This run uses the IHP SG13G2 PDK with a modified .lib file. The gates' delay, capacitance and power values were changed, so the results differ from those of the original IHP SG13G2. The other PDK files (.lef, .gds, wire RC) are unchanged.

--- config.mk ---
export PLATFORM = ihp-sg13g2
export DESIGN_NAME = fft_twiddle_sequencer
export DESIGN_NICKNAME = d
export VERILOG_FILES = /design/src/rtl/fft_twiddle_sequencer.sv
export SDC_FILE = /design/constraint.sdc
export NUM_CORES = 1
export LEC_CHECK = 0
export ABC_CLOCK_PERIOD_IN_PS = 2320
export BUFFER_PORTS_ARGS = -buffer_cell sg13g2_buf_2
export CAP_MARGIN = 20
export CORE_ASPECT_RATIO = 1.1
export CORE_MARGIN = 22
export CORE_UTILIZATION = 50
export CTS_CLUSTER_DIAMETER = 30
export CTS_CLUSTER_SIZE = 7
export DETAILED_ROUTE_END_ITERATION = 10
export LIB_FILES = /design/modified/sg13g2_stdcell_typ_1p20V_25C.lib
export PLACE_DENSITY = 0.71
export SYNTH_ARGS = -nofsm -noshare
export SYNTH_HDL_FRONTEND = slang
export SYNTH_SLANG_ARGS = --single-unit
--- constraint.sdc ---
create_clock -name clk -period 2.32 [get_ports clk]
set_input_delay 0.116 -clock clk [delete_from_list [all_inputs] [get_ports clk]]
set_output_delay 0.116 -clock clk [all_outputs]
set_load 0.05 [all_outputs]
--- src/rtl/fft_twiddle_sequencer.sv ---
// Streams radix-2 DIT twiddle factors in butterfly order (stage-major, butterfly-minor)
// from an elaboration-time fixed-point ROM, with a valid/ready output handshake.
module fft_twiddle_sequencer #(
  parameter  int unsigned N     = 64,
  parameter  int unsigned TW_W  = 16,
  localparam int unsigned LOGN  = $clog2(N),
  localparam int unsigned HALF  = N / 2,
  localparam int unsigned IDX_W = (HALF > 1) ? $clog2(HALF) : 1,
  localparam int unsigned STG_W = (LOGN > 1) ? $clog2(LOGN) : 1
) (
  input  logic             clk,
  input  logic             rst,
  input  logic             start,
  output logic             busy,
  output logic             done,
  output logic             tw_valid,
  input  logic             tw_ready,
  output logic [TW_W-1:0]  tw_re,
  output logic [TW_W-1:0]  tw_im,
  output logic [IDX_W-1:0] tw_idx,
  output logic [STG_W-1:0] stage,
  output logic [IDX_W-1:0] bfly_idx
);

  localparam real                PI     = 3.14159265358979323846;
  localparam longint             ONE_Q  = 64'(1) << (TW_W - 1);
  localparam real                SCALE  = real'(ONE_Q);
  localparam logic [IDX_W-1:0]   B_LAST = IDX_W'(HALF - 1);
  localparam logic [STG_W-1:0]   S_LAST = STG_W'(LOGN - 1);

  typedef enum logic [1:0] {ST_IDLE, ST_RUN, ST_DONE} state_t;

  state_t           r_state;
  logic             r_busy;
  logic             r_done;
  logic             r_valid;
  logic [TW_W-1:0]  r_re;
  logic [TW_W-1:0]  r_im;
  logic [IDX_W-1:0] r_idx;
  logic [IDX_W-1:0] r_b;
  logic [STG_W-1:0] r_s;

  logic             w_fire;
  logic             w_last;
  logic [IDX_W-1:0] w_b_nxt;
  logic [STG_W-1:0] w_s_nxt;
  logic [IDX_W-1:0] w_k_nxt;
  logic [TW_W-1:0]  w_rom_re [HALF];
  logic [TW_W-1:0]  w_rom_im [HALF];

  // Q1.(TW_W-1) ROM: round half away from zero, then saturate (+1.0 clips to max positive).
  for (genvar k = 0; k < int'(HALF); k++) begin : g_rom
    localparam real    ANG    = 2.0 * PI * real'(k) / real'(N);
    localparam real    V_RE   = $cos(ANG) * SCALE;
    localparam real    V_IM   = -$sin(ANG) * SCALE;
    localparam longint RND_RE = (V_RE >= 0.0) ? longint'($rtoi(V_RE + 0.5))
                                              : -longint'($rtoi(0.5 - V_RE));
    localparam longint RND_IM = (V_IM >= 0.0) ? longint'($rtoi(V_IM + 0.5))
                                              : -longint'($rtoi(0.5 - V_IM));
    localparam longint SAT_RE = (RND_RE > ONE_Q - 1) ? ONE_Q - 1 :
                                (RND_RE < -ONE_Q)    ? -ONE_Q    : RND_RE;
    localparam longint SAT_IM = (RND_IM > ONE_Q - 1) ? ONE_Q - 1 :
                                (RND_IM < -ONE_Q)    ? -ONE_Q    : RND_IM;
    assign w_rom_re[k] = TW_W'(SAT_RE);
    assign w_rom_im[k] = TW_W'(SAT_IM);
  end

  // k = (b mod 2^s) * (N >> (s+1)), expressed as mask-and-shift.
  function automatic logic [IDX_W-1:0] k_of(input logic [STG_W-1:0] s,
                                            input logic [IDX_W-1:0] b);
    logic [IDX_W-1:0] mask;
    int unsigned      sh;
    mask = IDX_W'((32'd1 << s) - 32'd1);
    sh   = LOGN - 32'd1 - 32'(s);
    k_of = (b & mask) << sh;
  endfunction

  always_comb begin
    w_fire  = r_valid & tw_ready;
    w_last  = (r_s == S_LAST) && (r_b == B_LAST);
    w_b_nxt = r_b + IDX_W'(1);
    w_s_nxt = r_s;
    if (r_b == B_LAST) begin
      w_b_nxt = '0;
      w_s_nxt = r_s + STG_W'(1);
    end
    w_k_nxt = k_of(w_s_nxt, w_b_nxt);
  end

  always_ff @(posedge clk) begin
    if (rst) begin
      r_state <= ST_IDLE;
      r_busy  <= 1'b0;
      r_done  <= 1'b0;
      r_valid <= 1'b0;
      r_re    <= '0;
      r_im    <= '0;
      r_idx   <= '0;
      r_b     <= '0;
      r_s     <= '0;
    end else begin
      case (r_state)
        ST_IDLE: begin
          r_done <= 1'b0;
          if (start) begin
            r_state <= ST_RUN;
            r_busy  <= 1'b1;
            r_valid <= 1'b1;
            r_s     <= '0;
            r_b     <= '0;
            r_idx   <= '0;
            r_re    <= w_rom_re[0];
            r_im    <= w_rom_im[0];
          end
        end
        ST_RUN: begin
          if (w_fire) begin
            if (w_last) begin
              r_valid <= 1'b0;
              r_done  <= 1'b1;
              r_state <= ST_DONE;
            end else begin
              r_s   <= w_s_nxt;
              r_b   <= w_b_nxt;
              r_idx <= w_k_nxt;
              r_re  <= w_rom_re[w_k_nxt];
              r_im  <= w_rom_im[w_k_nxt];
            end
          end
        end
        ST_DONE: begin
          r_done  <= 1'b0;
          r_busy  <= 1'b0;
          r_state <= ST_IDLE;
        end
        default: r_state <= ST_IDLE;
      endcase
    end
  end

  assign busy     = r_busy;
  assign done     = r_done;
  assign tw_valid = r_valid;
  assign tw_re    = r_re;
  assign tw_im    = r_im;
  assign tw_idx   = r_idx;
  assign stage    = r_s;
  assign bfly_idx = r_b;

endmodule

--- ihp-sg13g2_excerpts/config.mk ---
# Some lines of ihp-sg13g2/config.mk
# A value set with ?= is a default, which the design's own settings replace.
export DONT_USE_CELLS += \
sg13g2_lgcp_1 \
sg13g2_sighold \
sg13g2_slgcp_1 \
sg13g2_dfrbp_2
export IO_PLACER_V ?= Metal2
export IO_PLACER_H ?= Metal3
export MIN_ROUTING_LAYER    ?= Metal2
export MAX_ROUTING_LAYER    ?= Metal5
--- ihp-sg13g2_excerpts/tech.lef ---
# Some lines of ihp-sg13g2/lef/sg13g2_tech.lef
LAYER Metal2
  TYPE ROUTING ;
  DIRECTION VERTICAL ;
  PITCH 0.48 ;
  WIDTH 0.20 ;
END Metal2
LAYER Metal3
  TYPE ROUTING ;
  DIRECTION HORIZONTAL ;
  PITCH 0.42 ;
  WIDTH 0.20 ;
END Metal3
LAYER Metal4
  TYPE ROUTING ;
  DIRECTION VERTICAL ;
  PITCH 0.48 ;
  WIDTH 0.20 ;
END Metal4
LAYER Metal5
  TYPE ROUTING ;
  DIRECTION HORIZONTAL ;
  PITCH 0.42 ;
  WIDTH 0.20 ;
END Metal5
# Some lines of ihp-sg13g2/lef/sg13g2_stdcell.lef
SITE CoreSite
  CLASS CORE ;
  SIZE 0.48 BY 3.78 ;
END CoreSite
--- ihp-sg13g2_excerpts/setRC.tcl ---
# Some lines of ihp-sg13g2/setRC.tcl
# kohm/um and pF/um, for estimates until the routed wires are extracted.
set_layer_rc -layer Metal2 -resistance 2.53519E-03 -capacitance 1.69121E-04
set_layer_rc -layer Metal3 -resistance 1.54329E-03 -capacitance 1.82832E-04
set_layer_rc -layer Metal4 -resistance 6.31424E-04 -capacitance 1.66454E-04
set_layer_rc -layer Metal5 -resistance 6.84051E-04 -capacitance 8.57431E-05
set_wire_rc -signal -resistance 2.07259E-03 -capacitance 1.73072E-04
set_wire_rc -clock -resistance 2.48603E-03 -capacitance 1.44812E-04
--- ihp-sg13g2_excerpts/modified/cells.lib ---
/* modified .lib: these are not the original PDK's values */
/* An excerpt, not the whole library; the values are the modified ones that the flow read. Cells:
   for some kinds of gate, the type with the most total area after synthesis (run 1). It also covers
   part of the worst setup path after synthesis (run 1). Some of that path's arcs have their delay
   table, with only the index points near the path's slews and loads. Of an arc's conditions, only
   those that set its delay on the path are kept. Further tables are examples, with their first few
   index points only. Other cells, attributes and tables are omitted. */
/* /design/modified/sg13g2_stdcell_typ_1p20V_25C.lib (modified) */
library (sg13g2_stdcell_typ_1p20V_25C) {
  delay_model : table_lookup;
  capacitive_load_unit (1,pf);
  leakage_power_unit : "1pW";
  time_unit : "1ns";
  voltage_unit : "1V";
  input_threshold_pct_fall : 50;
  input_threshold_pct_rise : 50;
  nom_voltage : 1.2;
  output_threshold_pct_fall : 50;
  output_threshold_pct_rise : 50;
  slew_lower_threshold_pct_fall : 20;
  slew_lower_threshold_pct_rise : 20;
  slew_upper_threshold_pct_fall : 80;
  slew_upper_threshold_pct_rise : 80;
  power_lut_template (POWER_7x7ds1) {
    variable_1 : input_transition_time;
    variable_2 : total_output_net_capacitance;
  }
  lu_table_template (TIMING_DELAY_7x7ds1) {
    variable_1 : input_net_transition;
    variable_2 : total_output_net_capacitance;
  }
  power_lut_template (passive_POWER_7x1ds1) {
    variable_1 : input_transition_time;
  }
  cell (sg13g2_a21o_2) {
    area : 14.5152;
    pin (X) {
      direction : "output";
      function : "((A1*A2)+B1)";
      max_capacitance : 0.6;
      timing () {
        related_pin : "A1";
        timing_sense : positive_unate;
        timing_type : combinational;
        when : "!B1";
        cell_rise (TIMING_DELAY_7x7ds1) {
          index_1 ("0.174, 0.3294");
          index_2 ("0.001, 0.0468, 0.078");
          values ( \
            "0.134639, 0.205298, 0.244671", \
            "0.170126, 0.244228, 0.283126" \
          );
        }
      }
    }
    pin (A1) {
      direction : "input";
      capacitance : 0.00339151;
    }
    pin (A2) {
      direction : "input";
      capacitance : 0.00338408;
    }
    pin (B1) {
      direction : "input";
      capacitance : 0.00321578;
    }
  }
  cell (sg13g2_a21oi_1) {
    area : 9.072;
    cell_leakage_power : 64.1071;
    pin (Y) {
      direction : "output";
      function : "!((A1*A2)+B1)";
      max_capacitance : 0.3;
      internal_power () {
        related_pin : "B1";
        rise_power (POWER_7x7ds1) {
          index_1 ("0.0186, 0.0966");
          index_2 ("0.001, 0.0234");
          values ( \
            "0.00158744, 0.00190417", \
            "0.00154536, 0.00172801" \
          );
        }
      }
    }
    pin (A1) {
      direction : "input";
      capacitance : 0.00352629;
    }
    pin (A2) {
      direction : "input";
      capacitance : 0.0035679;
    }
    pin (B1) {
      direction : "input";
      capacitance : 0.0033676;
    }
  }
  cell (sg13g2_and2_1) {
    area : 9.072;
    cell_leakage_power : 74.3094;
    pin (X) {
      direction : "output";
      function : "(A*B)";
      max_capacitance : 0.3;
    }
    pin (A) {
      direction : "input";
      capacitance : 0.00239001;
    }
    pin (B) {
      direction : "input";
      capacitance : 0.00238395;
    }
  }
  cell (sg13g2_and3_1) {
    area : 12.7008;
    pin (X) {
      direction : "output";
      function : "(A*B*C)";
      max_capacitance : 0.3;
      timing () {
        related_pin : "B";
        timing_sense : positive_unate;
        timing_type : combinational;
        cell_fall (TIMING_DELAY_7x7ds1) {
          index_1 ("0.0186, 0.0966, 0.174");
          index_2 ("0.001, 0.0234, 0.039");
          values ( \
            "0.0965168, 0.181251, 0.233074", \
            "0.150672, 0.236946, 0.288815", \
            "0.186342, 0.275124, 0.327076" \
          );
        }
      }
    }
    pin (A) {
      direction : "input";
      capacitance : 0.00238358;
    }
    pin (B) {
      direction : "input";
      capacitance : 0.00236355;
    }
    pin (C) {
      direction : "input";
      capacitance : 0.00237113;
    }
  }
  cell (sg13g2_buf_1) {
    area : 7.2576;
    cell_leakage_power : 90.4599;
    pin (X) {
      direction : "output";
      function : "A";
      max_capacitance : 0.3;
    }
    pin (A) {
      direction : "input";
      capacitance : 0.00219549;
    }
  }
  cell (sg13g2_buf_16) {
    area : 45.36;
    pin (X) {
      direction : "output";
      function : "A";
      max_capacitance : 4.8;
      timing () {
        related_pin : "A";
        timing_sense : positive_unate;
        timing_type : combinational;
        cell_rise (TIMING_DELAY_7x7ds1) {
          index_1 ("0.174, 0.3294");
          index_2 ("0.001, 0.3744");
          values ( \
            "0.105043, 0.173735", \
            "0.136643, 0.209124" \
          );
        }
      }
    }
    pin (A) {
      direction : "input";
      capacitance : 0.0165384;
    }
  }
  cell (sg13g2_dfrbpq_1) {
    area : 48.9888;
    cell_leakage_power : 290.994;
    pin (Q) {
      direction : "output";
      function : "IQ";
      max_capacitance : 0.3;
      timing () {
        related_pin : "CLK";
        timing_sense : non_unate;
        timing_type : rising_edge;
        cell_rise (TIMING_DELAY_7x7ds1) {
          index_1 ("0.0186, 0.0966, 0.174");
          index_2 ("0.0648, 0.108");
          values ( \
            "0.31317, 0.424344", \
            "0.348421, 0.459668", \
            "0.37216, 0.483373" \
          );
        }
      }
    }
    pin (CLK) {
      direction : "input";
      capacitance : 0.00249271;
      internal_power () {
        rise_power (passive_POWER_7x1ds1) {
          index_1 ("0.0186, 0.0966, 0.174");
          values ( \
            "0.00983165, 0.00948784, 0.00951134" \
          );
        }
      }
    }
    pin (D) {
      direction : "input";
      capacitance : 0.00127766;
    }
    pin (RESET_B) {
      direction : "input";
      capacitance : 0.00457799;
    }
    ff (IQ,IQN) {
      clear : "RESET_B'";
      clocked_on : "CLK";
      next_state : "D";
    }
  }
  cell (sg13g2_inv_1) {
    area : 5.4432;
    cell_leakage_power : 42.2121;
    pin (Y) {
      direction : "output";
      function : "!(A)";
      max_capacitance : 0.3;
      timing () {
        related_pin : "A";
        timing_sense : negative_unate;
        timing_type : combinational;
        cell_rise (TIMING_DELAY_7x7ds1) {
          index_1 ("0.0186, 0.0966");
          index_2 ("0.001, 0.0234, 0.039");
          values ( \
            "0.0226212, 0.0933866, 0.140951", \
            "0.0438167, 0.140117, 0.189576" \
          );
        }
      }
    }
    pin (A) {
      direction : "input";
      capacitance : 0.00260938;
    }
  }
  cell (sg13g2_mux2_1) {
    area : 18.144;
    cell_leakage_power : 162.584;
    pin (X) {
      direction : "output";
      function : "(!S*A0)+(S*A1)";
      max_capacitance : 0.3;
      timing () {
        related_pin : "A0";
        timing_sense : positive_unate;
        timing_type : combinational;
        cell_rise (TIMING_DELAY_7x7ds1) {
          index_1 ("0.0186, 0.0966");
          index_2 ("0.001, 0.0234, 0.039");
          values ( \
            "0.0754296, 0.142855, 0.185236", \
            "0.109336, 0.177079, 0.219553" \
          );
        }
      }
    }
    pin (A0) {
      direction : "input";
      capacitance : 0.00344788;
    }
    pin (A1) {
      direction : "input";
      capacitance : 0.00357692;
    }
    pin (S) {
      direction : "input";
      capacitance : 0.00626238;
    }
  }
  cell (sg13g2_nand2_1) {
    area : 7.2576;
    cell_leakage_power : 69.8712;
    pin (Y) {
      direction : "output";
      function : "!(A*B)";
      max_capacitance : 0.3;
    }
    pin (A) {
      direction : "input";
      capacitance : 0.00323224;
    }
    pin (B) {
      direction : "input";
      capacitance : 0.00333549;
    }
  }
  cell (sg13g2_nand2_2) {
    area : 10.8864;
    pin (Y) {
      direction : "output";
      function : "!(A*B)";
      max_capacitance : 0.6;
      timing () {
        related_pin : "B";
        timing_sense : negative_unate;
        timing_type : combinational;
        cell_fall (TIMING_DELAY_7x7ds1) {
          index_1 ("0.0186, 0.0966");
          index_2 ("0.001, 0.0468, 0.078");
          values ( \
            "0.0476265, 0.189123, 0.283541", \
            "0.0814448, 0.241617, 0.337053" \
          );
        }
      }
    }
    pin (A) {
      direction : "input";
      capacitance : 0.00626261;
    }
    pin (B) {
      direction : "input";
      capacitance : 0.00639871;
    }
  }
  cell (sg13g2_nor2_1) {
    area : 7.2576;
    cell_leakage_power : 54.7295;
    pin (Y) {
      direction : "output";
      function : "!(A+B)";
      max_capacitance : 0.3;
      timing () {
        related_pin : "A";
        timing_sense : negative_unate;
        timing_type : combinational;
        cell_rise (TIMING_DELAY_7x7ds1) {
          index_1 ("0.0186, 0.0966");
          index_2 ("0.001, 0.0234");
          values ( \
            "0.0474011, 0.195396", \
            "0.07414, 0.230565" \
          );
        }
      }
    }
    pin (A) {
      direction : "input";
      capacitance : 0.00319271;
    }
    pin (B) {
      direction : "input";
      capacitance : 0.00306501;
    }
  }
  cell (sg13g2_o21ai_1) {
    area : 9.072;
    cell_leakage_power : 79.7832;
    pin (Y) {
      direction : "output";
      function : "!((A1+A2)*B1)";
      max_capacitance : 0.3;
      timing () {
        related_pin : "A1";
        timing_sense : negative_unate;
        timing_type : combinational;
        cell_rise (TIMING_DELAY_7x7ds1) {
          index_1 ("0.0186, 0.0966, 0.174, 0.3294, 0.6408");
          index_2 ("0.001, 0.0234");
          values ( \
            "0.0588205, 0.196792", \
            "0.0839065, 0.225308", \
            "0.100218, 0.249713", \
            "0.123358, 0.294378", \
            "0.155815, 0.368749" \
          );
        }
      }
      internal_power () {
        related_pin : "B1";
        rise_power (POWER_7x7ds1) {
          index_1 ("0.0186, 0.0966, 0.174");
          index_2 ("0.001, 0.0234, 0.039");
          values ( \
            "0.00150174, 0.00195714, 0.00195038", \
            "0.00136574, 0.00174785, 0.0017824", \
            "0.00149723, 0.00161957, 0.00174049" \
          );
        }
      }
    }
    pin (A1) {
      direction : "input";
      capacitance : 0.00407958;
    }
    pin (A2) {
      direction : "input";
      capacitance : 0.00404213;
    }
    pin (B1) {
      direction : "input";
      capacitance : 0.00388365;
    }
  }
  cell (sg13g2_or2_1) {
    area : 9.072;
    cell_leakage_power : 78.1286;
    pin (X) {
      direction : "output";
      function : "(A+B)";
      max_capacitance : 0.3;
      timing () {
        related_pin : "A";
        timing_sense : positive_unate;
        timing_type : combinational;
        cell_rise (TIMING_DELAY_7x7ds1) {
          index_1 ("0.0186, 0.0966");
          index_2 ("0.001, 0.0234");
          values ( \
            "0.064258, 0.139469", \
            "0.106625, 0.182432" \
          );
        }
      }
    }
    pin (A) {
      direction : "input";
      capacitance : 0.00303656;
    }
    pin (B) {
      direction : "input";
      capacitance : 0.00282546;
    }
  }
  cell (sg13g2_tiehi) {
    area : 7.2576;
    cell_leakage_power : 33.6783;
    pin (L_HI) {
      direction : "output";
      function : "1";
    }
  }
  cell (sg13g2_xnor2_1) {
    area : 14.5152;
    cell_leakage_power : 198.662;
    pin (Y) {
      direction : "output";
      function : "!(A^B)";
      max_capacitance : 0.3;
      timing () {
        related_pin : "A";
        timing_sense : non_unate;
        timing_type : combinational;
        cell_rise (TIMING_DELAY_7x7ds1) {
          index_1 ("0.0186, 0.0966");
          index_2 ("0.001, 0.0234, 0.039");
          values ( \
            "0.0718029, 0.246068, 0.364778", \
            "0.108158, 0.28853, 0.40772" \
          );
        }
      }
    }
    pin (A) {
      direction : "input";
      capacitance : 0.00511583;
    }
    pin (B) {
      direction : "input";
      capacitance : 0.00463036;
    }
  }
}
(results with the modified .lib)
# --- Word level (Yosys, flattened, before mapping) ---
# Memory sizes are Yosys's and may differ from the RTL's.
# Index checks and enable logic that the tools add are counted.
totals:
  n_memories: 2
  out_inout_bits: 48
  mem_bits_ro: 1024
  inputBits: 4
  wordCells: 77
  reg_bits: 50
classes:
  shifts: 2
  addsub: 4
  bitwise_logic: 3
  n_lt_le_gt_ge: 1
  eq_ne: 8
  reduce_logical: 11
  muxes: 37
memory_table:
  columns: ["memory", "depth", "word_bits", "rd", "rd_clocked_by_memory_dff", "write_ports", "line", "source"]
  rows:
  - ["(no name shown)", 32, 16, 1, 0, 0, "127", "r_im <= w_rom_im[w_k_nxt];"]
  - ["(no name shown)", 32, 16, 1, 0, 0, "126", "r_re <= w_rom_re[w_k_nxt];"]
ops:
  columns: ["op", "count"]
  rows:
  - ["2-to-1 mux 16 bit", 10]
  - ["one-hot mux 16 bit (2 select lines)", 2]
  - ["<< shifter 5 x 32 -> 5 bit", 1]
  - ["2-to-1 mux 5 bit", 6]
  - ["one-hot mux 5 bit (2 select lines)", 2]
  - ["2-to-1 mux 3 bit", 4]
  - ["inequality test 2 bit (second input constant)", 4]
  - ["AND reduction 4 bit", 2]
  - [">= comparator 6 bit (second input constant)", 1]
  - ["2-to-1 mux 2 bit", 3]
  - ["inverter 5 -> 6 bit", 1]
  - ["one-hot mux 1 bit (2 select lines)", 3]
  - ["one-hot mux 3 bit (2 select lines)", 1]
  - ["AND reduction 3 bit", 2]
  - ["nonzero test 2 bit", 3]
  - ["adder 5 x 1 -> 5 bit (second input constant)", 1]
  - ["bitwise AND 5 bit", 1]
  - ["equality test 5 bit (second input constant)", 1]
  - ["2-to-1 mux 1 bit", 5]
  - ["<< shifter 1 x 3 -> 5 bit (first input constant)", 1]
  - ["subtractor 5 x 1 -> 5 bit (second input constant)", 1]
  - ["one-hot mux 2 bit (2 select lines)", 1]
  - ["subtractor 3 x 3 -> 4 bit (first input constant)", 1]
  - ["adder 3 x 1 -> 3 bit (second input constant)", 1]
  - ["other kinds (8)", 8]

# --- Depth between registers and ports, before layout ---
# Gate-level depths: netlist (run 1).
logic_depth:
  ltp_word: 13
  depth_mapped: 11
  depth_no_buf: 7

# --- Least setup slack after synthesis (run 1) ---
# Ideal clock, no wire load.
synth_timing:
  kind: "register to register"
  from: "register r_b[3], in the netlist bfly_idx[3]"
  to: "register r_re[5], in the netlist tw_re[5]"
  t_required_ns: 2.203
  setup_slack_ns: 0.496
  setup_time_ns: 0.117
  n_path_buf: 1
  period_less_slack_ns: 1.824
  path_stages_with_launch: 9
  arrival_time_ns: 1.708
  cell_sequence: "dfrbpq_1 -> buf_16 -> nand4_1 -> o21ai_1 -> a21o_2 -> nand2_2 -> and3_1 -> o21ai_1 -> and4_1"
synth_via:
  elab_chain_cells: 13
  word_cells_on_any_way: 19
  classes_between: "add/sub (3); eq/ne (2); shift (2); mux (7); bitwise (2); reduce/logical (2); memory (1)"
synth_rtl:
  columns: ["item", "line", "source"]
  rows:
  - ["from (decl)", "40", "logic [IDX_W-1:0] r_b;"]
  - ["from (signal assigned)", "124", "r_b <= w_b_nxt;"]
  - ["equality test 5 bit", "80, 83", null]
  - ["2-to-1 mux 3 bit", "83", "if (r_b == B_LAST) begin"]
  - ["<< shifter 1 x 3 -> 5 bit", "73", "mask = IDX_W'((32'd1 << s) - 32'd1);"]
  - ["subtractor 5 x 1 -> 5 bit", "73", null]
  - ["bitwise AND 5 bit", "75", "k_of = (b & mask) << sh;"]
  - ["<< shifter 5 x 32 -> 5 bit", "75", null]
  - ["inverter 5 -> 6 bit (not written as such)", "126", null]
  - ["memory read (32 x 16 bit)", null, null]
  - ["2-to-1 mux 16 bit (not written as such) (2 in a row)", "126", null]
  - ["2-to-1 mux 16 bit", "118", "if (w_last) begin"]
  - ["2-to-1 mux 16 bit", "117", "if (w_fire) begin"]
  - ["one-hot mux 16 bit (2 select lines)", "102", "case (r_state)"]
  - ["to (signal assigned)", "112", "r_re <= w_rom_re[0];"]
  - ["to (signal assigned)", "126", null]
  - ["to (decl)", "37", "logic [TW_W-1:0] r_re;"]
# Parallel ways exist; a longest one is shown, timed or not. The select of a mux whose other input is x is not followed.
# A chain may end at the register's enable or synchronous reset.

# --- Worst setup path in the final report (run 1) ---
layout_timing:
  from: "register r_b[0], in the netlist bfly_idx[0]"
  to: "register r_im[12], in the netlist tw_im[12]"
layout_via:
  elab_chain_cells: 13
  word_cells_on_any_way: 19
  classes_between: "add/sub (3); eq/ne (2); shift (2); mux (7); bitwise (2); reduce/logical (2); memory (1)"
layout_rtl:
  columns: ["item", "line", "source"]
  rows:
  - ["equality test 5 bit", "80, 83", null]
  - ["2-to-1 mux 3 bit", "83", null]
  - ["<< shifter 1 x 3 -> 5 bit", "73", null]
  - ["subtractor 5 x 1 -> 5 bit", "73", null]
  - ["bitwise AND 5 bit", "75", null]
  - ["<< shifter 5 x 32 -> 5 bit", "75", null]
  - ["inverter 5 -> 6 bit (not written as such)", "127", null]
  - ["memory read (32 x 16 bit)", null, null]
  - ["2-to-1 mux 16 bit (not written as such) (2 in a row)", "127", null]
  - ["2-to-1 mux 16 bit", "118", null]
  - ["2-to-1 mux 16 bit", "117", null]
  - ["one-hot mux 16 bit (2 select lines)", "102", null]
  - ["to (signal assigned)", "113", "r_im <= w_rom_im[0];"]
  - ["to (signal assigned)", "127", null]
  - ["to (decl)", "38", "logic [TW_W-1:0] r_im;"]
# Parallel ways exist; a longest one is shown, timed or not. The select of a mux whose other input is x is not followed.

# --- Use of the excerpt's cells after synthesis (run 1) ---
synth_cells_by_type:
  columns: ["lib_cell", "count", "total_area_um2"]
  rows:
  - ["dfrbpq_1", 50, 2449.4]
  - ["o21ai_1", 59, 535.2]
  - ["a21oi_1", 50, 453.6]
  - ["nor2_1", 49, 355.6]
  - ["nand2_1", 44, 319.3]
  - ["buf_1", 30, 217.7]
  - ["mux2_1", 8, 145.2]
  - ["xnor2_1", 6, 87.1]
  - ["and2_1", 9, 81.6]
  - ["inv_1", 14, 76.2]
  - ["nand2_2", 6, 65.3]
  - ["and3_1", 4, 50.8]
  - ["buf_16", 1, 45.4]
  - ["or2_1", 4, 36.3]
  - ["a21o_2", 1, 14.5]
  - ["tiehi", 1, 7.3]
  - ["types not in the excerpt (18)", 144, 1623.2]
  - ["all cells", 480, 6563.8]

# --- Slew, load and delay along the worst setup path after synthesis (run 1) ---
# Ideal clock, no wire load.
synth_launch:
  kind: "register to register"
  launch_clock_arrival_ns: 0.0000
synth_arcs:
  columns: ["lib_cell", "arc", "edges", "input_slew_ns", "fanout", "output_load_pF", "cell_delay_ns", "out_arrival_ns"]
  rows:
  - ["dfrbpq_1", "CLK -> Q", "rise -> rise", 0.0000, 3, 0.0692, 0.3161, 0.3161]
  - ["buf_16", "A -> X", "rise -> rise", 0.2667, 10, 0.0342, 0.1302, 0.4463]
  - ["nand4_1", "D -> Y", "rise -> fall", 0.0304, 4, 0.0162, 0.2955, 0.7418]
  - ["o21ai_1", "A1 -> Y", "fall -> rise", 0.2988, 4, 0.0202, 0.2620, 1.0039]
  - ["a21o_2", "A1 -> X", "rise -> rise", 0.2228, 5, 0.0212, 0.1775, 1.1814]
  - ["nand2_2", "B -> Y", "rise -> fall", 0.0577, 2, 0.0056, 0.0796, 1.2609]
  - ["and3_1", "B -> X", "fall -> fall", 0.0669, 2, 0.0079, 0.1566, 1.4175]
  - ["o21ai_1", "A1 -> Y", "fall -> rise", 0.0557, 1, 0.0024, 0.0794, 1.4968]
  - ["and4_1", "B -> X", "rise -> rise", 0.0579, 1, 0.0013, 0.2108, 1.7077]
synth_path_end:
  arrival_time_ns: 1.7077
  t_required_ns: 2.2032
  setup_slack_ns: 0.4956

(results with the modified .lib)
==> flow_summary.json, run 1 <==
{
  "min-delay-start": "start",
  "synth-seq-cells": 50,
  "cpPeakStageDelay_ns": 0.35,
  "syn_to_final_growth_pct": 14.3,
  "cts_root_buf": "buf_4",
  "n_antenna_cell": 0,
  "place_ws_ns": 0.282,
  "skew_ns": 0.00493,
  "row_count": 31,
  "ant_nets": 0,
  "endpoint_kind": "flip-flop",
  "synthCells": 480,
  "p_leak_nw": 214,
  "cts_buffer_depth": 2,
  "drc": 0,
  "grt_pass1_wl_um": 24600,
  "port_buffers": 51,
  "min_period_ns": 2.10,
  "ir_drop_uv": 3150,
  "dieHeight_um": 164,
  "die-area_um2": 25200,
  "period_share": 0.907,
  "grt_start_max_net_pins": 9,
  "dpl.hpwl_um": 12800,
  "worst_setup_path_start_kind": "flip-flop",
  "seq_area_frac_synth": 0.373,
  "start_util": 0.514,
  "antenna_found_initial": 0,
  "rsz0062_at_grt": "no",
  "clkTransAtPathRegs_ns": 0.04,
  "cts_tree": "built",
  "status": "completed",
  "viasPerCell": 6.45,
  "io-pin-count": 52,
  "clkLatencyLatePin_ns": 0.20,
  "max_cap_viol_count": 0,
  "slew_viol_final": 0,
  "grt_pass1_vias": 3769,
  "relSlewSlack": 0.860,
  "reg2regPathDepth": 9,
  "cts_buffers": 9,
  "fmax_mhz": 475,
  "critPathTopFamily": "simple AND/OR/NAND/NOR gates",
  "finalSetupViolations": 0,
  "hold_path.class": "input port to flip-flop",
  "crit_cells": 9,
  "drt_iter0_drc": 325,
  "yosysUniqueCellTypes": 34,
  "hold_depth": 3,
  "num_vias": 3922,
  "gr-total-overflow": 0,
  "pwr_density_cell_nw_per_um2": 209,
  "globalplace.congestion": 0.571,
  "criticalPathCategory": "flip-flop to flip-flop",
  "yosysWarnings": 1,
  "slowest_stage": "and3_1",
  "drive_gt1_frac": 0.122,
  "required_ns": 2.41,
  "rr_startpoint": "bfly_idx[0]$_SDFFE_PP0P_",
  "postCtsSetupBuffers": 0,
  "core_um2": 12800,
  "nWellTaps": 0,
  "wl_per_cell_um": 26.0,
  "cp.arrival_ns": 2.19,
  "die_x_um": 153,
  "nNetsFinal": 608,
  "fin_ws_ns": 0.217,
  "netlist_area_um2": 6560,
  "cp-startpoint": "bfly_idx[0]$_SDFFE_PP0P_",
  "totalWireLength_um": 15800,
  "htree_levels": 3,
  "drv_fanout": 0,
  "synth_ff_type": "dfrbpq_1",
  "worst_pin_slew_ns": 0.350,
  "tns_ns": 0,
  "cts_resized": 0,
  "final-hold-violation-count": 0,
  "fin_total_pwr_mw": 1.57,
  "drt_pass1_iterations": 5,
  "cp_num_buf_inv": 2,
  "clkSinkCount": 50,
  "path_cells": "buf_1, buf_1, nand3_1, xnor2_1, a22oi_1, and3_1, nand2_2, nand2b_1, nand3_1",
  "cp_max_fo": 8,
  "avgSynthCellArea_um2": 13.7,
  "holdBufCountCts": 0,
  "grt.total_usage": 0.0859
}
metal layers:
layer | vias up | wire length, µm | GRT usage
Metal1 | 1919 | - | -
Metal4 | 0 | 978 | 0.000935
Metal2 | 1828 | 7870 | 0.224
Metal3 | 175 | 6940 | 0.131
Metal5 | - | 0 | 0
power breakdown:
group | internal [mW] | total [mW] | switching, mW
clock | 0.0983 | 0.288 | 0.189
sequential | 1.07 | 1.09 | 0.0146
combinational | 0.0371 | 0.195 | 0.158
total | 1.21 | 1.57 | 0.362
worst min-delay path, cell delays in order:
cell and delay [ns]:
buf_2 0.05, nand2b_1 0.10, a221oi_1 0.08
state kept, by name, summed over array words and instances (netlist names):
register,count
bfly_idx,5
busy,1
done,1
r_state,2
stage,3
tw_idx,5
tw_im,16
tw_re,16
tw_valid,1
placed cells by master (no fill, tap or decap), types with 2 or more instances in the layout:
master and n:
a21o_1 9, a21oi_1 50, a21oi_2 2, a221oi_1 16
a22oi_1 19, and2_1 9, and3_1 4, and4_1 4
buf_1 61, buf_2 52, buf_4 9, dfrbpq_1 50
inv_1 20, mux2_1 8, nand2_1 44, nand2_2 6
nand2b_1 19, nand3_1 23, nand3b_1 6, nand4_1 4
nor2_1 49, nor2b_1 9, nor3_1 9, nor3_2 3
o21ai_1 59, or2_1 4, tiehi 50, xnor2_1 6
path summary, 6_finish.rpt:
| check | to | slack [ns] |
|---|---|---|
| worst max register to register | tw_im[12]$_SDFFE_PP0P_ | 0.22 |
| worst min-delay path | busy$_SDFFE_PP0P_ | 0.18 |
| worst min register to register | done$_SDFFE_PP0P_ | 0.28 |
| worst max-delay path | tw_im[12]$_SDFFE_PP0P_ | 0.22 |
stage by stage:
| step | hold WS [ns] | instance area (µm²) | utilization | std cells |
|---|---|---|---|---|
| after floorplan | 0.297 | 6920 | - | 529 |
| after global placement | 0.261 | 7340 | 0.575 | 593 |
| after detailed placement | 0.269 | 7340 | 0.575 | 593 |
| after CTS | 0.168 | 7500 | 0.588 | 608 |
| after global routing | 0.191 | 7500 | 0.588 | 608 |
| final | 0.180 | 7500 | 0.588 | 608 |
final cells by class:
cell class | instances | area (µm²)
Sequential cell | 50 | 2450
Fill cell | 737 | 5270
Tie cell | 50 | 363
Timing Repair Buffer | 113 | 914
Inverter | 14 | 76.2
Clock buffer | 9 | 131
Multi-Input combinational cell | 366 | 3540
Clock inverter | 6 | 32.7
cell families (layout without fill, tap and decap cells):
kind of cell	count (synthesis)	count (layout)	synth area share
and+or+nand+nor	196	196	0.262
AOI/OAI and AO/OA	156	156	0.241
buffers and inverters	63	142	0.0871
DFF	50	50	0.373
muxes	8	8	0.0221
xor gates and xnor gates	6	6	0.0133
other	1	50	0.00111
cells in the mapped netlist, types with 9 or more instances:
master	count	area, µm²
a21o_1	9	114
a21oi_1	50	454
a221oi_1	16	232
a22oi_1	19	206
and2_1	9	81.6
buf_1	30	218
buf_2	12	109
dfrbpq_1	50	2450
inv_1	14	76.2
nand2_1	44	319
nand2b_1	19	172
nand3_1	23	209
nor2_1	49	356
nor2b_1	9	81.6
nor3_1	9	81.6
o21ai_1	59	535
Note: power is estimated with default switching activity, not from simulation.
==> run 2, diff against run 1 <==
--- a/config.mk
+++ b/config.mk
@@ -10,12 +10,13 @@
 export CAP_MARGIN = 20
 export CORE_ASPECT_RATIO = 1.1
 export CORE_MARGIN = 22
-export CORE_UTILIZATION = 50
+export CORE_UTILIZATION = 45
 export CTS_CLUSTER_DIAMETER = 30
-export CTS_CLUSTER_SIZE = 7
+export CTS_CLUSTER_SIZE = 6
 export DETAILED_ROUTE_END_ITERATION = 10
 export LIB_FILES = /design/modified/sg13g2_stdcell_typ_1p20V_25C.lib
-export PLACE_DENSITY = 0.71
+export PLACE_DENSITY = 0.65
+export REMOVE_ABC_BUFFERS = 1
 export SYNTH_ARGS = -nofsm -noshare
 export SYNTH_HDL_FRONTEND = slang
 export SYNTH_SLANG_ARGS = --single-unit
(results with the modified .lib)
==> run 2 against run 1 <==
  * Critical path depth rose by 1
  * Hold slack better by 0.0071 ns
  * Routed wire length fell by 2.1%
  * Critical path type unchanged
  * Sequential share of layout area rose by 0.19 points
  * Via count shrank 3.5%
==> flow_summary.json, run 2 (same netlist as run 1, synthesis figures left out) <==
{
  "fillers": 890,
  "fmax_mhz": 480,
  "clkLatencyLatePin_ns": 0.21,
  "drv_fanout": 0,
  "clkPwrFrac": 0.190,
  "drive_gt1_frac": 0.130,
  "period_share": 0.898,
  "dpl.hpwl_um": 12300,
  "wl_per_cell_um": 25.7,
  "grt_start_max_net_pins": 9,
  "cts_root_buf": "buf_4",
  "skew_ns": 0.0115,
  "grt_pass1_wl_um": 24100,
  "mostFrequentLayoutCells": "o21ai_1 (59), buf_2 (56)",
  "row_count": 33,
  "gr-total-overflow": 0,
  "drc": 0,
  "port_buffers": 51,
  "combPwrFrac": 0.122,
  "grt_pass1_vias": 3759,
  "final-hold-violation-count": 0,
  "switching_share": 0.235,
  "hold_path.class": "input port to flip-flop",
  "drt-metal2-wl_um": 8010,
  "p_switching_mw": 0.370,
  "drt_pass1_iterations": 4,
  "finalSetupViolations": 0,
  "slew_viol_final": 0,
  "num_vias": 3784,
  "viasPerCell": 6.30,
  "topRoutingLayerUsed": "Metal4",
  "cts_buffer_depth": 2,
  "ant_nets": 0,
  "max_cap_viol_count": 0,
  "clkTransAtPathRegs_ns": 0.05,
  "cts_buffers": 9,
  "globalplace.congestion": 0.503,
  "holdWs_ns": 0.187,
  "layout_commonest_cell": "o21ai_1",
  "cts_tree": "built",
  "n_antenna_cell": 0,
  "start_util": 0.459,
  "tns_ns": 0,
  "drt_iter0_drc": 233,
  "holdBufCountCts": 0,
  "nNetsFinal": 601,
  "die-area_um2": 27200,
  "ir_drop_uv": 3200,
  "final_area_um2": 7460,
  "endpoint_kind": "flip-flop",
  "criticalPathCategory": "flip-flop to flip-flop",
  "postCtsSetupBuffers": 0,
  "metal3WireLength_um": 6680,
  "io-pin-count": 52,
  "htree_levels": 3,
  "totalWireLength_um": 15500,
  "seqPwrFrac": 0.688,
  "place_area_um2": 7300,
  "clkSinkCount": 50,
  "worst_pin_slew_ns": 0.406,
  "cts_resized": 0,
  "cp.arrival_ns": 2.16,
  "dr_wl_metal4_um": 764,
  "rsz0062_at_grt": "no",
  "dieHeight_um": 171,
  "status": "completed",
  "fin_total_pwr_mw": 1.58,
  "antenna_found_initial": 0,
  "worst_setup_path_start_kind": "flip-flop",
  "core_um2": 14300,
  "p_int_mw": 1.21,
  "required_ns": 2.40,
  "cp_max_fo": 8,
  "p_leak_nw": 268,
  "syn_to_final_growth_pct": 13.6,
  "fin_util": 0.521,
  "min_period_ns": 2.08,
  "grt.total_usage": 0.0770,
  "nWellTaps": 0,
  "pwr_density_cell_nw_per_um2": 211,
  "relSlewSlack": 0.838,
  "die_x_um": 159
}
[run 2: cell types whose count changed in the layout (fill, tap and decap cells not counted), sizes merged]
| cell | change |
|---|---|
| buf | -7 |
[run 2: metal layers]
| metal | GRT usage | up-vias |
|---|---|---|
| Metal1 | - | 1900 |
| Metal2 | 0.202 | 1762 |
| Metal3 | 0.117 | 122 |
| Metal4 | 0.000686 | 0 |
| Metal5 | 0 | - |
[run 2: worst paths after layout]
path	start	end	slack, ns	cells past startpoint
worst max-delay path	bfly_idx[0]$_SDFFE_PP0P_	tw_re[7]$_SDFFE_PP0P_	0.24	10
worst min-delay path	start	busy$_SDFFE_PP0P_	0.19	3
worst max register to register	bfly_idx[0]$_SDFFE_PP0P_	tw_re[7]$_SDFFE_PP0P_	0.24	10
worst min register to register	done$_SDFFE_PP0P_	done$_SDFFE_PP0P_	0.27	2
[run 2: stage by stage]
stage	worst slack, ns	std cells
finish	0.236	601
global placement	0.288	586
global route	0.0616	601
detailed placement	0.294	586
floorplan	-0.646	480
CTS	0.283	601
[run 2: cell type report]
class                      count  area, µm²  area share
clock inverter                 6       32.7     0.00438
tie                           50        363      0.0486
timing repair buffer         106        871       0.117
clock buffer                   9        131      0.0175
multi-input combinational    366       3540       0.474
inverter                      14       76.2      0.0102
sequential                    50       2450       0.328
[run 2: power by group through the flow]
stage / combinational [mW] / clock [mW] / sequential [mW]
3_5_place_dp: 0.192 / 0 / 1.10
2_1_floorplan: 0.0720 / 0 / 1.15
6_report: 0.192 / 0.299 / 1.09
3_3_place_gp: 0.191 / 0 / 1.10
5_1_grt: 0.212 / 0.349 / 1.09
4_1_cts: 0.193 / 0.315 / 1.09
[run 2: critical path, stage by stage, from the launching register on]
cell	delay, ns
dfrbpq_1	0.21
buf_1	0.14
buf_2	0.13
buf_1	0.15
nand2b_1	0.26
nor2_1	0.35
buf_1	0.19
nand2b_1	0.14
and2_1	0.17
a21oi_1	0.12
a221oi_1	0.10
==> run 3, diff against run 2 <==
--- a/config.mk
+++ b/config.mk
@@ -8,6 +8,8 @@
 export ABC_CLOCK_PERIOD_IN_PS = 2320
 export BUFFER_PORTS_ARGS = -buffer_cell sg13g2_buf_2
 export CAP_MARGIN = 20
+export CELL_PAD_IN_SITES_DETAIL_PLACEMENT = 0
+export CELL_PAD_IN_SITES_GLOBAL_PLACEMENT = 1
 export CORE_ASPECT_RATIO = 1.1
 export CORE_MARGIN = 22
 export CORE_UTILIZATION = 45
@@ -15,8 +17,7 @@
 export CTS_CLUSTER_SIZE = 6
 export DETAILED_ROUTE_END_ITERATION = 10
 export LIB_FILES = /design/modified/sg13g2_stdcell_typ_1p20V_25C.lib
-export PLACE_DENSITY = 0.65
-export REMOVE_ABC_BUFFERS = 1
+export PLACE_DENSITY_LB_ADDON = 0.1
 export SYNTH_ARGS = -nofsm -noshare
 export SYNTH_HDL_FRONTEND = slang
 export SYNTH_SLANG_ARGS = --single-unit
(results with the modified .lib)
==> run 3 against run 2 <==
  * Combinational power about the same
  * Die area unchanged
  * Fmax increased by 0.18%
  * Clock skew increased by 0.0043 ns
  * Utilization increased by 0.18 points
  * Sequential cell count unchanged
  * Final area increased by 0.34%
  * First-iteration DRC count decreased by 4.7%
  * Critical path depth decreased by 1
  * Routed wire length increased by 7.6%
  * Sequential share of layout area decreased by 0.11 points
  * Hold slack got worse by 0.016 ns
==> flow_summary.json, run 3 (same netlist as run 1, synthesis figures left out) <==
{
  "grt_pass1_vias": 3835,
  "clkLatencyLatePin_ns": 0.22,
  "grt.total_usage": 0.0836,
  "worst_setup_path_start_kind": "flip-flop",
  "fin_util": 0.523,
  "nWellTaps": 0,
  "finalSetupViolations": 0,
  "fmax_mhz": 481,
  "grt_pass1_wl_um": 25900,
  "skew_ns": 0.0158,
  "cp.arrival_ns": 2.17,
  "core_um2": 14300,
  "seqPwrFrac": 0.684,
  "place_area_um2": 7320,
  "n_antenna_cell": 0,
  "nNetsFinal": 605,
  "drt_iter0_drc": 222,
  "start_util": 0.459,
  "num_vias": 3856,
  "row_count": 33,
  "layout_commonest_cell": "o21ai_1",
  "clkTransAtPathRegs_ns": 0.05,
  "criticalPathCategory": "flip-flop to flip-flop",
  "io-pin-count": 52,
  "endpoint_kind": "flip-flop",
  "worst_pin_slew_ns": 0.418,
  "p_switching_mw": 0.379,
  "final-hold-violation-count": 0,
  "p_int_mw": 1.21,
  "ir_drop_uv": 2090,
  "critPathTopFamily": "simple AND/OR/NAND/NOR gates",
  "dpl.hpwl_um": 13300,
  "cts_tree": "built",
  "globalplace.congestion": 0.520,
  "die-area_um2": 27200,
  "postCtsSetupBuffers": 0,
  "drive_gt1_frac": 0.126,
  "holdBufCountCts": 0,
  "drt_pass1_iterations": 5,
  "combPwrFrac": 0.123,
  "htree_levels": 3,
  "slew_viol_final": 0,
  "wl_per_cell_um": 27.5,
  "cpPeakStageDelay_ns": 0.28,
  "period_share": 0.897,
  "cts_buffer_depth": 2,
  "gr-total-overflow": 0,
  "path_cells": "buf_1, nand3_1, xnor2_1, a22oi_1, and2_1, nor2_1, buf_1, nand3_1, a21oi_1",
  "max_cap_viol_count": 0,
  "totalWireLength_um": 16600,
  "p_leak_nw": 267,
  "slowest_stage": "and2_1",
  "drv_fanout": 0,
  "antenna_found_initial": 0,
  "drc": 0,
  "min_period_ns": 2.08,
  "switching_share": 0.239,
  "cp_max_fo": 7,
  "grt_start_max_net_pins": 9,
  "status": "completed",
  "dieHeight_um": 171,
  "hold_path.class": "input port to flip-flop",
  "die_x_um": 159,
  "cp_num_buf_inv": 2,
  "tns_ns": 0,
  "cts_buffers": 9,
  "ant_nets": 0,
  "clkSinkCount": 50,
  "clkPwrFrac": 0.193,
  "cts_root_buf": "buf_4",
  "fillers": 905,
  "rsz0062_at_grt": "no",
  "cts_resized": 0,
  "relSlewSlack": 0.833,
  "mostFrequentLayoutCells": "o21ai_1 (59), buf_1 (56), buf_2 (54)",
  "final_area_um2": 7480,
  "viasPerCell": 6.37,
  "port_buffers": 51,
  "required_ns": 2.41,
  "pwr_density_cell_nw_per_um2": 212,
  "syn_to_final_growth_pct": 14.0,
  "fin_total_pwr_mw": 1.59
}
-- run 3: cell types whose count changed in the layout (fill, tap and decap cells not counted), sizes merged --
cell	previous run	this run
buf	115	119
-- run 3: metal layers --
| metal | share of wire | up-vias | wire, µm | GRT usage |
|---|---|---|---|---|
| Metal5 | 0 | - | 0 | 0 |
| Metal3 | 0.45 | 117 | 7540 | 0.133 |
| Metal2 | 0.51 | 1826 | 8430 | 0.210 |
| Metal4 | 0.039 | 0 | 656 | 0.00172 |
| Metal1 | - | 1913 | - | - |
-- run 3: through the flow --
step	cells	worst slack, ns	hold WS (ns)
6_report	605	0.239	0.172
5_1_grt	605	0.0514	0.178
4_1_cts	605	0.287	0.159
3_5_place_dp	590	0.316	0.271
3_3_place_gp	590	0.342	0.263
2_1_floorplan	529	0.496	0.297
-- run 3: cell type report --
cell class,count,area [µm²],area share
Inverter,14,76.2,0.0102
Clock buffer,9,131,0.0175
Sequential cell,50,2450,0.327
Clock inverter,6,32.7,0.00436
Multi-Input combinational cell,366,3540,0.472
Timing Repair Buffer,110,896,0.120
Tie cell,50,363,0.0485
-- run 3: worst register-to-register path: stages, from the launching register on --
cell and delay, ns:
dfrbpq_1 0.22, buf_1 0.14, nand3_1 0.26, xnor2_1 0.19
a22oi_1 0.18, and2_1 0.28, nor2_1 0.19, buf_1 0.20
nand3_1 0.20, a21oi_1 0.09
-- run 3: final timing paths --
path,start,to,slack (ns),depth (start not counted)
setup / recovery,bfly_idx[1]$_SDFFE_PP0P_,tw_im[2]$_SDFFE_PP0P_,0.24,9
hold / removal,start,busy$_SDFFE_PP0P_,0.17,3
setup reg to reg,bfly_idx[1]$_SDFFE_PP0P_,tw_im[2]$_SDFFE_PP0P_,0.24,9
hold reg to reg,done$_SDFFE_PP0P_,done$_SDFFE_PP0P_,0.28,2
-- run 3: power by group through the flow --
| stage | Clock [mW] | Sequential (mW) | Combinational (mW) |
|---|---|---|---|
| floorplan | 0 | 1.15 | 0.0873 |
| detailed placement | 0 | 1.10 | 0.195 |
| global route | 0.347 | 1.09 | 0.216 |
| CTS | 0.319 | 1.09 | 0.196 |
| finish | 0.306 | 1.09 | 0.195 |
| global placement | 0 | 1.10 | 0.196 |
